--- src/rtl/spi_voltage_receiver.sv ---
// SPI mode-0 slave receiver: oversamples SCLK/MOSI/SS in the clk domain and hands out one word
// per SS frame on a valid/ready port. Optional SCLK-stall abort is enabled by RX_TIMEOUT_EN.
module spi_voltage_receiver #(
    parameter int unsigned DATA_W         = 8,
    parameter int unsigned SYNC_STAGES    = 2,
    parameter int unsigned TIMEOUT_CYCLES = 1024
) (
    input  logic                         clk,
    input  logic                         reset,
    input  logic                         spi_clk,
    input  logic                         spi_mosi,
    input  logic                         spi_ss,
    output logic [DATA_W-1:0]            rx_data,
    output logic                         rx_valid,
    input  logic                         rx_ready,
    output logic                         frame_err,
    output logic                         overrun,
    output logic                         busy,
    output logic [$clog2(DATA_W+1)-1:0]  debug_bit_count
);

    localparam int unsigned CntW = $clog2(DATA_W + 1);
    localparam logic [CntW-1:0] FullCnt = CntW'(DATA_W);

    if (SYNC_STAGES < 2 || TIMEOUT_CYCLES == 0) begin : g_param_check
        $error("spi_voltage_receiver: SYNC_STAGES must be >= 2 and TIMEOUT_CYCLES > 0");
    end

    typedef enum logic [1:0] {StIdle, StShift, StCommit, StWaitSs} state_e;

    logic [SYNC_STAGES-1:0] sclk_chain_q, mosi_chain_q, ss_chain_q, fill_q;
    logic                   sclk_sync, mosi_sync, ss_sync;
    logic                   sclk_prev_q, ss_prev_q, mosi_q;
    logic                   sclk_rise_q, ss_fall_q, ss_rise_q, armed_q;

    state_e                 state_q, state_d;
    logic [DATA_W-1:0]      shift_q, shift_d, rx_data_q, rx_data_d;
    logic [CntW-1:0]        count_q, count_d;
    logic                   too_many_q, too_many_d;
    logic                   rx_valid_q, rx_valid_d;
    logic                   frame_err_q, frame_err_d, overrun_q, overrun_d;

`ifdef RX_TIMEOUT_EN
    localparam int unsigned TmrW = $clog2(TIMEOUT_CYCLES + 1);
    localparam logic [TmrW-1:0] TmrLast = TmrW'(TIMEOUT_CYCLES - 1);
    logic [TmrW-1:0] timer_q, timer_d;
`endif

    assign sclk_sync = sclk_chain_q[SYNC_STAGES-1];
    assign mosi_sync = mosi_chain_q[SYNC_STAGES-1];
    assign ss_sync   = ss_chain_q[SYNC_STAGES-1];

    // fill_q marks when the chains hold real pin samples rather than their reset presets, so a
    // preset SS=1 cannot arm the receiver while the pin is actually low.
    always_ff @(posedge clk or negedge reset) begin
        if (!reset) begin
            sclk_chain_q <= '0;
            mosi_chain_q <= '0;
            ss_chain_q   <= '1;
            fill_q       <= '0;
            sclk_prev_q  <= 1'b0;
            ss_prev_q    <= 1'b1;
            mosi_q       <= 1'b0;
            sclk_rise_q  <= 1'b0;
            ss_fall_q    <= 1'b0;
            ss_rise_q    <= 1'b0;
            armed_q      <= 1'b0;
        end else begin
            sclk_chain_q <= {sclk_chain_q[SYNC_STAGES-2:0], spi_clk};
            mosi_chain_q <= {mosi_chain_q[SYNC_STAGES-2:0], spi_mosi};
            ss_chain_q   <= {ss_chain_q[SYNC_STAGES-2:0], spi_ss};
            fill_q       <= {fill_q[SYNC_STAGES-2:0], 1'b1};
            sclk_prev_q  <= sclk_sync;
            ss_prev_q    <= ss_sync;
            mosi_q       <= mosi_sync;
            sclk_rise_q  <= sclk_sync & ~sclk_prev_q;
            ss_fall_q    <= ss_prev_q & ~ss_sync;
            ss_rise_q    <= ss_sync & ~ss_prev_q;
            armed_q      <= armed_q | (ss_sync & fill_q[SYNC_STAGES-1]);
        end
    end

    always_ff @(posedge clk or negedge reset) begin
        if (!reset) begin
            state_q     <= StIdle;
            shift_q     <= '0;
            count_q     <= '0;
            too_many_q  <= 1'b0;
            rx_data_q   <= '0;
            rx_valid_q  <= 1'b0;
            frame_err_q <= 1'b0;
            overrun_q   <= 1'b0;
`ifdef RX_TIMEOUT_EN
            timer_q     <= '0;
`endif
        end else begin
            state_q     <= state_d;
            shift_q     <= shift_d;
            count_q     <= count_d;
            too_many_q  <= too_many_d;
            rx_data_q   <= rx_data_d;
            rx_valid_q  <= rx_valid_d;
            frame_err_q <= frame_err_d;
            overrun_q   <= overrun_d;
`ifdef RX_TIMEOUT_EN
            timer_q     <= timer_d;
`endif
        end
    end

    always_comb begin
        state_d     = state_q;
        shift_d     = shift_q;
        count_d     = count_q;
        too_many_d  = too_many_q;
        rx_data_d   = rx_data_q;
        rx_valid_d  = rx_valid_q;
        frame_err_d = 1'b0;
        overrun_d   = 1'b0;
`ifdef RX_TIMEOUT_EN
        timer_d     = timer_q;
`endif
        if (rx_valid_q && rx_ready) begin
            rx_valid_d = 1'b0;
        end

        case (state_q)
            StIdle: begin
                if (ss_fall_q && armed_q) begin
                    state_d    = StShift;
                    shift_d    = '0;
                    count_d    = '0;
                    too_many_d = 1'b0;
`ifdef RX_TIMEOUT_EN
                    timer_d    = '0;
`endif
                end
            end
            StShift: begin
                // SS release takes priority over a coincident SCLK edge.
                if (ss_rise_q) begin
                    if (count_q == FullCnt && !too_many_q) begin
                        state_d = StCommit;
                    end else begin
                        frame_err_d = 1'b1;
                        state_d     = StIdle;
                    end
                end else if (sclk_rise_q) begin
                    shift_d = {shift_q[DATA_W-2:0], mosi_q};
                    if (count_q == FullCnt) begin
                        too_many_d = 1'b1;
                    end else begin
                        count_d = count_q + 1'b1;
                    end
`ifdef RX_TIMEOUT_EN
                    timer_d = '0;
                end else if (timer_q == TmrLast) begin
                    frame_err_d = 1'b1;
                    state_d     = StWaitSs;
                end else begin
                    timer_d = timer_q + 1'b1;
`endif
                end
            end
            StCommit: begin
                state_d = StIdle;
                if (rx_valid_q && !rx_ready) begin
                    overrun_d = 1'b1;
                end else begin
                    rx_data_d  = shift_q;
                    rx_valid_d = 1'b1;
                end
            end
`ifdef RX_TIMEOUT_EN
            StWaitSs: begin
                if (ss_sync) begin
                    state_d = StIdle;
                end
            end
`endif
            default: state_d = StIdle;
        endcase
    end

    assign rx_data         = rx_data_q;
    assign rx_valid        = rx_valid_q;
    assign frame_err       = frame_err_q;
    assign overrun         = overrun_q;
    assign busy            = (state_q != StIdle);
    assign debug_bit_count = (state_q == StShift) ? count_q : '0;

endmodule

--- config.mk ---
export PLATFORM = ihp-sg13g2
export DESIGN_NAME = spi_voltage_receiver
export DESIGN_NICKNAME = d
export VERILOG_FILES = /design/src/rtl/spi_voltage_receiver.sv
export SDC_FILE = /design/constraint.sdc
export NUM_CORES = 1
export LEC_CHECK = 0
export ABC_AREA = 0
export ABC_CLOCK_PERIOD_IN_PS = 1150
export BUFFER_PORTS_ARGS = -buffer_cell sg13g2_buf_2
export CAP_MARGIN = 15
export CORE_MARGIN = 22
export CORE_UTILIZATION = 45
export DETAILED_ROUTE_END_ITERATION = 8
export MAX_ROUTING_LAYER = Metal4
export PLACE_DENSITY = 0.76
export SETUP_SLACK_MARGIN = 0.3
export SLEW_MARGIN = 20
export SYNTH_ARGS = -nofsm -noshare
export SYNTH_HDL_FRONTEND = slang
export SYNTH_SLANG_ARGS = --single-unit
--- constraint.sdc ---
create_clock -name clk -period 1.15 [get_ports clk]
set_clock_uncertainty 0.05 [all_clocks]
set_input_delay 0.0575 -clock clk [delete_from_list [all_inputs] [get_ports clk]]
set_output_delay 0.0575 -clock clk [all_outputs]
set_load 0.01 [all_outputs]
After elaboration in Yosys (flattened, before gate mapping)
Cells that the tools add are included.
{ "totals": {"ff_bits": 41, "mem_bits_rw": 0, "mem_bits_ro": 0, "word_cells": 79, "latch_bits": 0, "in_bits": 6, "n_memories": 0, "output_inout_bits": 16} }
{ "op_classes": {"n_lt_le_gt_ge": 0, "n_addsub": 1, "n_reduce_logical": 14, "div": 0, "n_mul": 0, "n_mux": 27, "eq_ne": 9, "shift": 0, "bitwise_logic": 9} }
{ "ops": {"columns": ["cell", "count"], "rows": [
  ["8-bit two-way mux", 3],
  ["4-bit two-way mux", 5],
  ["8-bit case mux with 2 select lines", 1],
  ["1-bit two-way mux", 12],
  ["2-bit != test, second input constant", 6],
  ["5-bit AND reduction", 2],
  ["4-bit case mux with 2 select lines", 1],
  ["2-bit two-way mux", 3],
  ["4-bit by 1-bit adder with 4-bit output, second input constant", 1],
  ["1-bit bitwise AND", 4],
  ["4-bit == test, second input constant", 1],
  ["1-bit logical AND", 4],
  ["1-bit NOT", 4],
  ["2-bit case mux with 2 select lines", 1],
  ["2-bit AND reduction", 2],
  ["4-bit AND reduction", 1],
  ["2-bit nonzero test", 2],
  ["2-bit by 1-bit == test with 1-bit output, second input constant", 1],
  ["2-bit == test, second input constant", 1],
  ["1-bit zero test", 2],
  ["2-bit zero test", 1],
  ["1-bit case mux with 2 select lines", 1],
  ["1-bit bitwise OR", 1]
]} }

Logic depth before layout (Yosys ltp)
Gate-level depths: netlist of the first run.
{ "logic_depth": {"ltp_word": 5, "mapped_depth": 5, "ltp_nobuf": 4} }

Worst setup path after synthesis of the first run
Ideal clock, no wire load.
{ "synth_timing": {"path_type": "register -> register", "from": "register state_q[0]", "to": "register count_q[2]", "period_less_slack_ns": 0.903, "required_time_ns": 0.977, "arrival_time_ns": 0.730, "setup_ns": 0.123, "path_stages_with_launch": 6, "setup_slack_ns": 0.247, "n_path_buf": 1, "cell_sequence": "dfrbpq_1 nor2b_2 a22oi_1 buf_4 o21ai_1 o21ai_1"} }
{ "synth_between": {"elab_chain_len": 3, "elab_cells_between_ends": 9, "cone_classes": "eq/ne: 5; mux: 1; reduce/logical: 3"} }
{ "synth_rtl": {"columns": ["item", "line_no", "source"], "rows": [
  ["start, declared", "36", "state_e state_q, state_d;"],
  ["start signal, assigned", "85", "state_q <= StIdle;"],
  ["start signal, assigned", "97", "state_q <= state_d;"],
  ["2-bit by 1-bit == test with 1-bit output or 2-bit zero test (tied branches)", "127", "case (state_q)"],
  ["2-bit != test (no source line) or 2-bit nonzero test (tied branches)", null, null],
  ["5-bit AND reduction (no source line)", null, null],
  ["end signal, assigned", "99", "count_q <= count_d;"],
  ["end, declared", "38", "logic [CntW-1:0] count_q, count_d;"]
]} }
Several ways; a longest one is shown, not always the timed one.
A chain may end at the register's enable or synchronous reset.

Worst setup path after layout of the first run
{ "layout_timing": {"from": "register state_q[0]", "to": "register shift_q[6]"} }
{ "layout_between": {"elab_chain_len": 3, "elab_cells_between_ends": 8, "cone_classes": "eq/ne: 4; mux: 1; reduce/logical: 3"} }
{ "layout_rtl": {"columns": ["item", "line_no", "source"], "rows": [
  ["2-bit by 1-bit == test with 1-bit output or 2-bit zero test (tied branches)", "127", null],
  ["2-bit != test (no source line) or 2-bit nonzero test (tied branches)", null, null],
  ["4-bit AND reduction (no source line)", null, null],
  ["end signal, assigned", "98", "shift_q <= shift_d;"],
  ["end, declared", "37", "logic [DATA_W-1:0] shift_q, shift_d, rx_data_q, rx_data_d;"]
]} }
Several ways; a longest one is shown, not always the timed one.

==> results of run 1 <==
-- layout by cell type, fill, tap and decap left out, types with 2 or more instances in the layout --
master / instances
sg13g2_buf_1: 19
sg13g2_nand2_2: 7
sg13g2_nor2b_1: 2
sg13g2_mux2_1: 8
sg13g2_buf_2: 22
sg13g2_nand2_1: 13
sg13g2_nor2_1: 4
sg13g2_dfrbpq_2: 3
sg13g2_o21ai_1: 15
sg13g2_dlygate4sd3_1: 3
sg13g2_buf_8: 6
sg13g2_buf_4: 11
sg13g2_nand2b_1: 8
sg13g2_and2_1: 4
sg13g2_inv_1: 12
sg13g2_nor2b_2: 2
sg13g2_a21oi_1: 4
sg13g2_dfrbpq_1: 38
sg13g2_a21o_1: 2
-- metal layers --
metal | wire [um] | share of wire | up-vias
Metal1 | - | - | 584
Metal2 | 2570 | 0.56 | 477
Metal3 | 1870 | 0.41 | 22
Metal4 | 133 | 0.029 | 0
Metal5 | 0 | 0 | -
-- sequential cells by signal (all words and copies together), names as in the netlist, 2 cells and up --
| register | count |
|---|---|
| rx_data | 8 |
| state_q | 2 |
| sclk_chain_q | 2 |
| mosi_chain_q | 2 |
| fill_q | 2 |
| count_q | 4 |
| shift_q | 8 |
| ss_chain_q | 2 |
-- final timing paths --
check                                start          to
min in group clk                  rx_ready     overrun
setup / recovery                state_q[0]  shift_q[6]
setup reg to reg                state_q[0]  shift_q[6]
hold / removal                       reset  shift_q[6]
max in group asynchronous            reset   ss_rise_q
hold reg to reg            mosi_chain_q[1]      mosi_q
-- stage by stage --
| stage | cells | utilization |
|---|---|---|
| 2_1_floorplan | 130 | - |
| 3_3_place_gp | 160 | 0.518 |
| 3_5_place_dp | 160 | 0.518 |
| 4_1_cts | 188 | 0.583 |
| 5_1_grt | 193 | 0.598 |
| 6_report | 193 | 0.598 |
-- worst register-to-register path, delay by kind of cell (launching register included) --
family,cells,stage delay (ps)
buffers and inverters,2,250
and+or+nand+nor,2,160
DFF,1,200
AOI/OAI and AO/OA,2,190
-- kinds of logic (layout without fill, tap and decap cells) --
logic type	after synthesis	in the layout	synth area share
compound gates	22	22	0.0731
buf+inv	11	74	0.0280
flops	41	41	0.704
mux	8	8	0.0509
other cells	1	1	0.00254
simple gates	47	47	0.142
-- layout make-up --
type / count / area (um2) / share of cell area
Timing Repair Buffer: 52 / 557 / 0.155
Multi-Input combinational cell: 77 / 798 / 0.223
Tie cell: 1 / 7.26 / 0.00203
Sequential cell: 41 / 2010 / 0.562
Clock buffer: 9 / 131 / 0.0365
Inverter: 6 / 38.1 / 0.0106
Clock inverter: 7 / 38.1 / 0.0106
-- power breakdown --
part	switching [uW]	internal [uW]	total (uW)
logic	142	146	288
registers	40.9	2010	2050
clock network	319	306	625
-- repair_timing --
action	CTS	global route
pin swaps	8	5
cloned	0	0
gates resized for setup	19	8
setup buffers	9	5
hold endpoints to repair	3	0
hold buffers	3	0
endpoints found under the setup margin	25	27
==> metrics.txt, run 1 <==
worst-case hold slack=roughly 9.7 ps; final critical-path share of the clock period=0.850; cell area after layout=around 3600 um2; final setup violation count=0; highest-utilization routing layer at the global route stage=Metal2; Placement Cell Area=3100 um2; main flop type after synthesis=sg13g2_dfrbpq_1; Final Hold Fails=0; clock buffers created by TritonCTS=9; Total Nets Final=between 150 and 200; Crit. End Element=flop; Taps Inserted=0; First DRT Iteration DRCs=30; mean post-synth cell area=22.0 um2; Metal3 layer usage reported by global route=0.0597; final critical-path required period=approximately 980 ps; final worst-path setup slack=172 ps; layout filler cell count=305; Detailed Routing Iterations Pass 1=4; via count of the first global-routing pass=1074; Routed Antenna Nets=0; cell with the most instances after synthesis=sg13g2_dfrbpq_1; worst setup slack after placement=approximately 90 ps; total power after layout=2960 uW; transition time at the pin with the least slew margin=approximately 230 ps; die outline area=around 15000 um2; pins over their fanout limit=0; number of unique standard cell types used by synthesis=22; routed vias/inst=about 5.6; maximum number of buffers from clock root to sink=2; setup repair after global routing missed its margin=true; count of final max-slew check failures=0; Mapped Area=~2900 um2; top cells by area, synth=sg13g2_dfrbpq_1 (70%), sg13g2_mux2_1 (5.1%), sg13g2_nand2_1 (5.1%); global placer's final weighted congestion=0.636; status=completed; detail-routed net length per standard cell=roughly 24 um; # port buffers=21; # IOs=22; level count of the clock H-tree=3; yosys synthesis warning count=1; cell taking the most area after synthesis=sg13g2_dfrbpq_1; Largest delay share family, worst path=buffers and inverters; clock root cell=sg13g2_buf_4; depth of the worst register-to-register path=6; largest net degree at the start of global routing=9; largest fanout on the critical path=4; cells along the critical path=nor2b_2 -> a22oi_1 -> buf_4 -> buf_8 -> nand2_1 -> o21ai_1; register clock-pin slew on the reported worst setup and hold paths=40 ps; Max IR drop VDD=between 9 and 10 mV; power density relative to cell area=just over 800 nW/um2; depth of the critical timing path with buffers and inverters included=6; critical path required time=1190 ps; diodes inserted=0; post-synthesis sequential area ratio=0.704; overall die width=around 120 um; leakage dissipation=between 0.15 and 0.2 uW; max-cap viol count=0; height of the die=124 um; total negative slack=0 ps; maximum clock frequency=1.02 GHz; worst stage delay on the critical path=roughly 200 ps; total global routing overflow=0; Max-Slew Margin vs Limit=0.907; Min-Delay Path Class=input port to async pin; first-pass GRT wire length=~7000 um; setup slack of the most critical reg-to-reg path=~170 ps; synthesized netlist cell count=130; Core Box Area=between 5000 and 6000 um2; fraction of layout instances using a drive strength above 1=0.285; proportion of netlist area held by the largest area contributor=0.704; fraction of Metal4 tracks used by global routing=0; clock tree from TritonCTS=done; type of origin of the critical path=flop; clock net sink count=41; data arrival at the endpoint of the critical path=1010 ps; starting utilization of the core area=0.477; commonest cells in the synthesized netlist=sg13g2_dfrbpq_1 (41), sg13g2_nand2_1 (20), sg13g2_o21ai_1 (15), sg13g2_mux2_1 (8), sg13g2_nand2b_1 (8); source-to-sink clock delay at the later pin of the worst-skew pair=between 200 and 250 ps; DRC=0; nets in the synthesized netlist=approximately 140; P&R area growth vs syn=25.6%; number of antenna violations at the first check in global routing=0; Tot GR Track Use=0.0583; Rows=20; type of the setup path with the least slack=flop to flop; Metal2 Use GR=0.115; Vias=about 1100; DP HPWL=3120 um; cell type of the slowest stage on the worst timing path=sg13g2_dfrbpq_2; register bit count reported by yosys=~40; wirelength, routed=between 4000 and 5000 um; number of buffers and inverters on the critical path=2
Note: power is estimated with default switching activity, not from simulation.
==> run 2: changes to the inputs <==
Settings changed: CELL_PAD_IN_SITES_DETAIL_PLACEMENT set to 1, CELL_PAD_IN_SITES_GLOBAL_PLACEMENT set to 1, PLACE_DENSITY 0.76 to 0.87.
==> run 2 against run 1 <==
Final cell count increased by 3.1%; cell area decreased by 0.15%; clock-buffer cell count unchanged; critical path depth increased by 1; sequential share of layout area is 0.085 points higher; die area unchanged; via count grew 3.0%; setup slack worse by 63 ps; sequential power is essentially flat; total power grew 0.43%; worst hold slack gained 49 ps; largest cell class unchanged.
==> metrics.txt, run 2 (synthesis results as in run 1) <==
status=completed; P&R area growth vs syn=25.4%; number of antenna violations at the first check in global routing=0 (unchanged); global placer's final weighted congestion=0.611 (-3.9%); transition time at the pin with the least slew margin=233 ps (+1.02 ps); First DRT Iteration DRCs=70 (+130%); register clock-pin slew on the reported worst setup and hold paths=40 ps (about the same); type of the setup path with the least slack=flop to flop; largest net degree at the start of global routing=9 (unchanged); level count of the clock H-tree=3 (unchanged); clock net sink count=41 (unchanged); Rows=20 (unchanged); final critical-path required period=1040 ps (+62.5 ps); overall die width=124 um (unchanged); maximum clock frequency=0.961 GHz (-6.0%); setup repair after global routing missed its margin=true; Tot GR Track Use=0.0689 (+0.0106); pins over their fanout limit=0 (unchanged); DP HPWL=3640 um (+16%); clock tree from TritonCTS=done; starting utilization of the core area=0.477 (unchanged); Vias=1115 (+3.0%); count of final max-slew check failures=0 (unchanged); Routed Antenna Nets=0 (unchanged); diodes inserted=0 (unchanged); total negative slack=0 ps (unchanged); Final Hold Fails=0 (unchanged); max-cap viol count=0 (unchanged); maximum number of buffers from clock root to sink=2 (unchanged); depth of the worst register-to-register path=7 (+1); # IOs=22 (unchanged); Crit. End Element=flop; leakage dissipation=0.153 uW (-12%); number of cells on the worst hold path=3; total global routing overflow=0 (unchanged); fraction of layout instances using a drive strength above 1=0.261 (-0.0237); Core Box Area=5990 um2 (unchanged); height of the die=124 um (unchanged); Detailed Routing Iterations Pass 1=4 (unchanged); most frequent cells in the layout=sg13g2_dfrbpq_1 (38), sg13g2_buf_2 (25), sg13g2_buf_1 (24), sg13g2_nand2_1 (17), sg13g2_o21ai_1 (15); source-to-sink clock delay at the later pin of the worst-skew pair=220 ps (about the same); Max-Slew Margin vs Limit=0.907 (about the same); type of origin of the critical path=flop; Taps Inserted=0 (unchanged); clock buffers created by TritonCTS=9 (unchanged); power density relative to cell area=831 nW/um2 (+0.59%); most common library cell in the layout ignoring fill and taps=sg13g2_dfrbpq_1; DRC=0 (unchanged); clock root cell=sg13g2_buf_4; critical path required time=1210 ps (+20 ps); data arrival at the endpoint of the critical path=1100 ps (+90 ps); largest fanout on the critical path=5 (+1); final critical-path share of the clock period=0.905 (+0.0543); routed vias/inst=5.60 (-0.15%); Max IR drop VDD=8.14 mV (-16%); first-pass GRT wire length=8150 um (+16%); share of the core filled with cells=0.598 (-0.000909); Total Nets Final=200 (+3.1%); die outline area=15300 um2 (unchanged); final setup violation count=0 (unchanged); # port buffers=21 (unchanged); via count of the first global-routing pass=1172 (+9.1%); detail-routed net length per standard cell=27.6 um (+17%); Min-Delay Path Class=input port to flop; wirelength, routed=5500 um (+20%); layout filler cell count=367 (+20%)
==> run 2: cell type report <==
cell class,count,area (um2),area share
clock buffer,9,131,0.0365
clock inverter,7,38.1,0.0106
inverter,6,38.1,0.0106
multi-input combinational,77,786,0.220
sequential,41,2010,0.563
tie,1,7.26,0.00203
timing repair buffer,58,564,0.158
==> run 2: critical path, cell delays in order (launching register included) <==
cell and delay [ps]:
sg13g2_dfrbpq_2 200, sg13g2_nor2b_2 150, sg13g2_buf_2 110, sg13g2_a22oi_1 60, sg13g2_buf_4 110, sg13g2_buf_8 80
sg13g2_o21ai_1 110, sg13g2_o21ai_1 60
==> run 2: worst paths after layout <==
path                            start          end  slack [ps]
min in group asynchronous       reset  sclk_rise_q         110
setup / recovery           state_q[0]   count_q[1]         110
setup reg to reg           state_q[0]   count_q[1]         110
hold / removal               rx_ready      overrun          60
max in group asynchronous       reset      overrun         740
hold reg to reg             fill_q[0]    fill_q[1]         150
==> run 2: through the flow <==
stage	total power, uW	hold WS, ps	cells	area (um2)	setup slack (ps)
CTS	2930	0.390	192	3470	117
global placement	2250	98.9	161	3110	99.9
global route	3080	48.1	199	3580	54.3
floorplan	2180	39.7	130	2860	285
finish	2970	58.4	199	3580	110
detailed placement	2270	101	161	3110	25.6
==> run 2: metal layers <==
metal,up-vias,wire length (um),global-route usage
Metal3,6,2100,0.0698
Metal4,0,36,0
Metal2,513,3360,0.136
Metal1,596,-,-
Metal5,-,0,-
==> run 2: report_power, final <==
part           internal, uW  switching (uW)  total [uW]
Clock                   305             320         626
Sequential             2010            40.1        2050
Combinational           141             159         300
Total                  2450             520        2970
==> run 2: timing repair <==
action	CTS	global route
hold endpoints to repair	3	0
pin swaps	7	6
hold buffers	3	0
setup buffers	12	7
resized for setup	8	12
setup endpoints to repair	26	28
==> run 3: changes to the inputs <==
==> constraint.sdc (replaced) <==
create_clock -name clk -period 1.15 [get_ports clk]
set_clock_uncertainty 0.05 [all_clocks]
set_input_delay 0.115 -clock clk [delete_from_list [all_inputs] [get_ports clk]]
set_output_delay 0.115 -clock clk [all_outputs]
set_load 0.01 [all_outputs]
==> run 3 against run 2 <==
Worst hold slack worse by 8.1 ps; highest routed layer unchanged; critical path depth down 1; sequential share of layout area down 0.95 points; final cell count down 1.0%; first-iteration DRC count down 5.7%; via count up 1.2%; clock-buffer cell count unchanged; register-to-register slack worse by 30 ps; non-clock buffer count down 2; fmax down 2.8%; setup slack worse by 30 ps; cell area up 1.6%.
==> metrics.txt, run 3 (synthesis results as in run 1) <==
status=completed; fraction of power spent switching nets=0.179 (+0.00382); number of standard cells in the layout, taps in and fillers out=197 (-1.0%); max-cap viol count=0 (unchanged); total global routing overflow=0 (unchanged); P&R area growth vs syn=27.4%; maximum number of buffers from clock root to sink=2 (unchanged); Total Nets Final=198 (-1.0%); Core Box Area=5990 um2 (unchanged); Max IR drop VDD=5.44 mV (-33%); clock net sink count=41 (unchanged); setup repair after global routing missed its margin=true; number of antenna violations at the first check in global routing=0 (unchanged); Vias=1128 (+1.2%); DRC=0 (unchanged); P_int=2480 uW (+0.93%); worst stage delay on the critical path=200 ps (about the same); detail-routed net length per standard cell=26.9 um (-2.5%); level count of the clock H-tree=3 (unchanged); via count of the first global-routing pass=1178 (+0.51%); Switch Pwr=538 uW (+3.6%); Clock power frac=0.212 (+0.002); height of the die=124 um (unchanged); Placement Cell Area=3100 um2 (-0.41%); cell type of the slowest stage on the worst timing path=sg13g2_dfrbpq_2; global placer's final weighted congestion=0.610 (about the same); setup slack of the most critical reg-to-reg path=80 ps (-30 ps); first-pass GRT wire length=8170 um (+0.27%); largest net degree at the start of global routing=9 (unchanged); # port buffers=21 (unchanged); final critical-path required period=1070 ps (+30.3 ps); type of origin of the critical path=flop; final setup violation count=0 (unchanged); Largest delay share family, worst path=buffers and inverters; Tot GR Track Use=0.0689 (unchanged); pins over their fanout limit=0 (unchanged); diodes inserted=0 (unchanged); cell area after layout=3640 um2 (+1.6%); wirelength, routed=5310 um (-3.5%); overall die width=124 um (unchanged); # IOs=22 (unchanged); Final Hold Fails=0 (unchanged); final critical-path share of the clock period=0.931 (+0.0263); most common library cell in the layout ignoring fill and taps=sg13g2_dfrbpq_1; Min-Delay Path Class=input port to flop; clock root cell=sg13g2_buf_4; proportion of power drawn by combinational gates=0.110 (+0.009); type of the setup path with the least slack=flop to flop; First DRT Iteration DRCs=66 (-5.7%); transition time at the pin with the least slew margin=236 ps (+2.98 ps); clock buffers created by TritonCTS=9 (unchanged); most frequent cells in the layout=sg13g2_dfrbpq_1 (39), sg13g2_buf_2 (29), sg13g2_buf_1 (18), sg13g2_nand2_1 (15), sg13g2_o21ai_1 (15); Rows=20 (unchanged); power density relative to cell area=829 nW/um2 (-0.22%); Max-Slew Margin vs Limit=0.906 (-0.00119); maximum clock frequency=0.934 GHz (-2.8%); register clock-pin slew on the reported worst setup and hold paths=40 ps (about the same); Detailed Routing Iterations Pass 1=4 (unchanged); cells along the critical path=nor2b_2 -> buf_2 -> a22oi_1 -> buf_8 -> buf_16 -> o21ai_1; critical path required time=1190 ps (-20 ps); largest fanout on the critical path=8 (+3); data arrival at the endpoint of the critical path=1110 ps (about the same); fraction of layout instances using a drive strength above 1=0.299 (+0.0382); source-to-sink clock delay at the later pin of the worst-skew pair=220 ps (about the same); count of final max-slew check failures=0 (unchanged); count of placed standard cells including taps=158 (-1.9%); register share of total power=0.678 (-0.010); routed vias/inst=5.73 (+2.2%); Crit. End Element=flop; starting utilization of the core area=0.477 (unchanged); number of buffers and inverters on the critical path=3 (unchanged); die outline area=15300 um2 (unchanged); DP HPWL=3480 um (-4.3%); leakage dissipation=0.150 uW (-2.5%); Taps Inserted=0 (unchanged); clock tree from TritonCTS=done; Routed Antenna Nets=0 (unchanged)
run 3: final timing paths:
path / start / to / cells past startpoint
worst max-delay path: state_q[0] / shift_q[5] / 6
worst min-delay path: rx_ready / overrun / 3
worst max register to register: state_q[0] / shift_q[5] / 6
worst min register to register: fill_q[0] / fill_q[1] / 0
max in group asynchronous: reset / frame_err / 2
min in group asynchronous: reset / sclk_prev_q / 2
run 3: metal layers:
layer | part of all wire | track usage | wire, um
Metal4 | 0.017 | 0.00305 | 88
Metal5 | 0 | - | 0
Metal2 | 0.60 | 0.135 | 3170
Metal3 | 0.39 | 0.0687 | 2050
run 3: what timing repair did:
| action | CTS | global route |
|---|---|---|
| setup endpoints to repair | 27 | 28 |
| setup buffers | 17 | 3 |
| hold buffers | 3 | 0 |
| hold endpoints to repair | 3 | 0 |
| gates resized for setup | 18 | 12 |
| pin swaps | 9 | 5 |
run 3: through the flow:
step | total power (uW) | hold WS, ps | worst slack (ps) | util | setup TNS, ps
detailed placement | 2270 | 138 | 98.8 | 0.517 | 0
finish | 3010 | 50.3 | 79.3 | 0.607 | 0
CTS | 2980 | 44.7 | 86.9 | 0.593 | 0
global placement | 2250 | 134 | 160 | 0.517 | 0
floorplan | 2180 | 97.2 | 285 | - | 0
global route | 3120 | 44.4 | -6.88 | 0.607 | -6.88
run 3: worst reg2reg max path, stage by stage (launching register included):
cell and delay (ps):
sg13g2_dfrbpq_2 200, sg13g2_nor2b_2 170, sg13g2_buf_2 120, sg13g2_a22oi_1 90, sg13g2_buf_8 120, sg13g2_buf_16 80, sg13g2_o21ai_1 100
run 3: cell type report:
cell class                 count  area (um2)
clock buffer                   9         131
clock inverter                 7        38.1
fill                         372        2350
inverter                       6        32.7
multi-input combinational     77         809
sequential                    41        2010
tie                            1        7.26
timing repair buffer          56         606
run 3: power groups by stage:
| stage | Combinational, uW | Sequential, uW | Clock (uW) |
|---|---|---|---|
| 2_1_floorplan | 118 | 2060 | 0 |
| 3_3_place_gp | 183 | 2060 | 0 |
| 3_5_place_dp | 201 | 2070 | 0 |
| 6_report | 332 | 2040 | 639 |
| 4_1_cts | 290 | 2040 | 653 |
| 5_1_grt | 360 | 2040 | 713 |
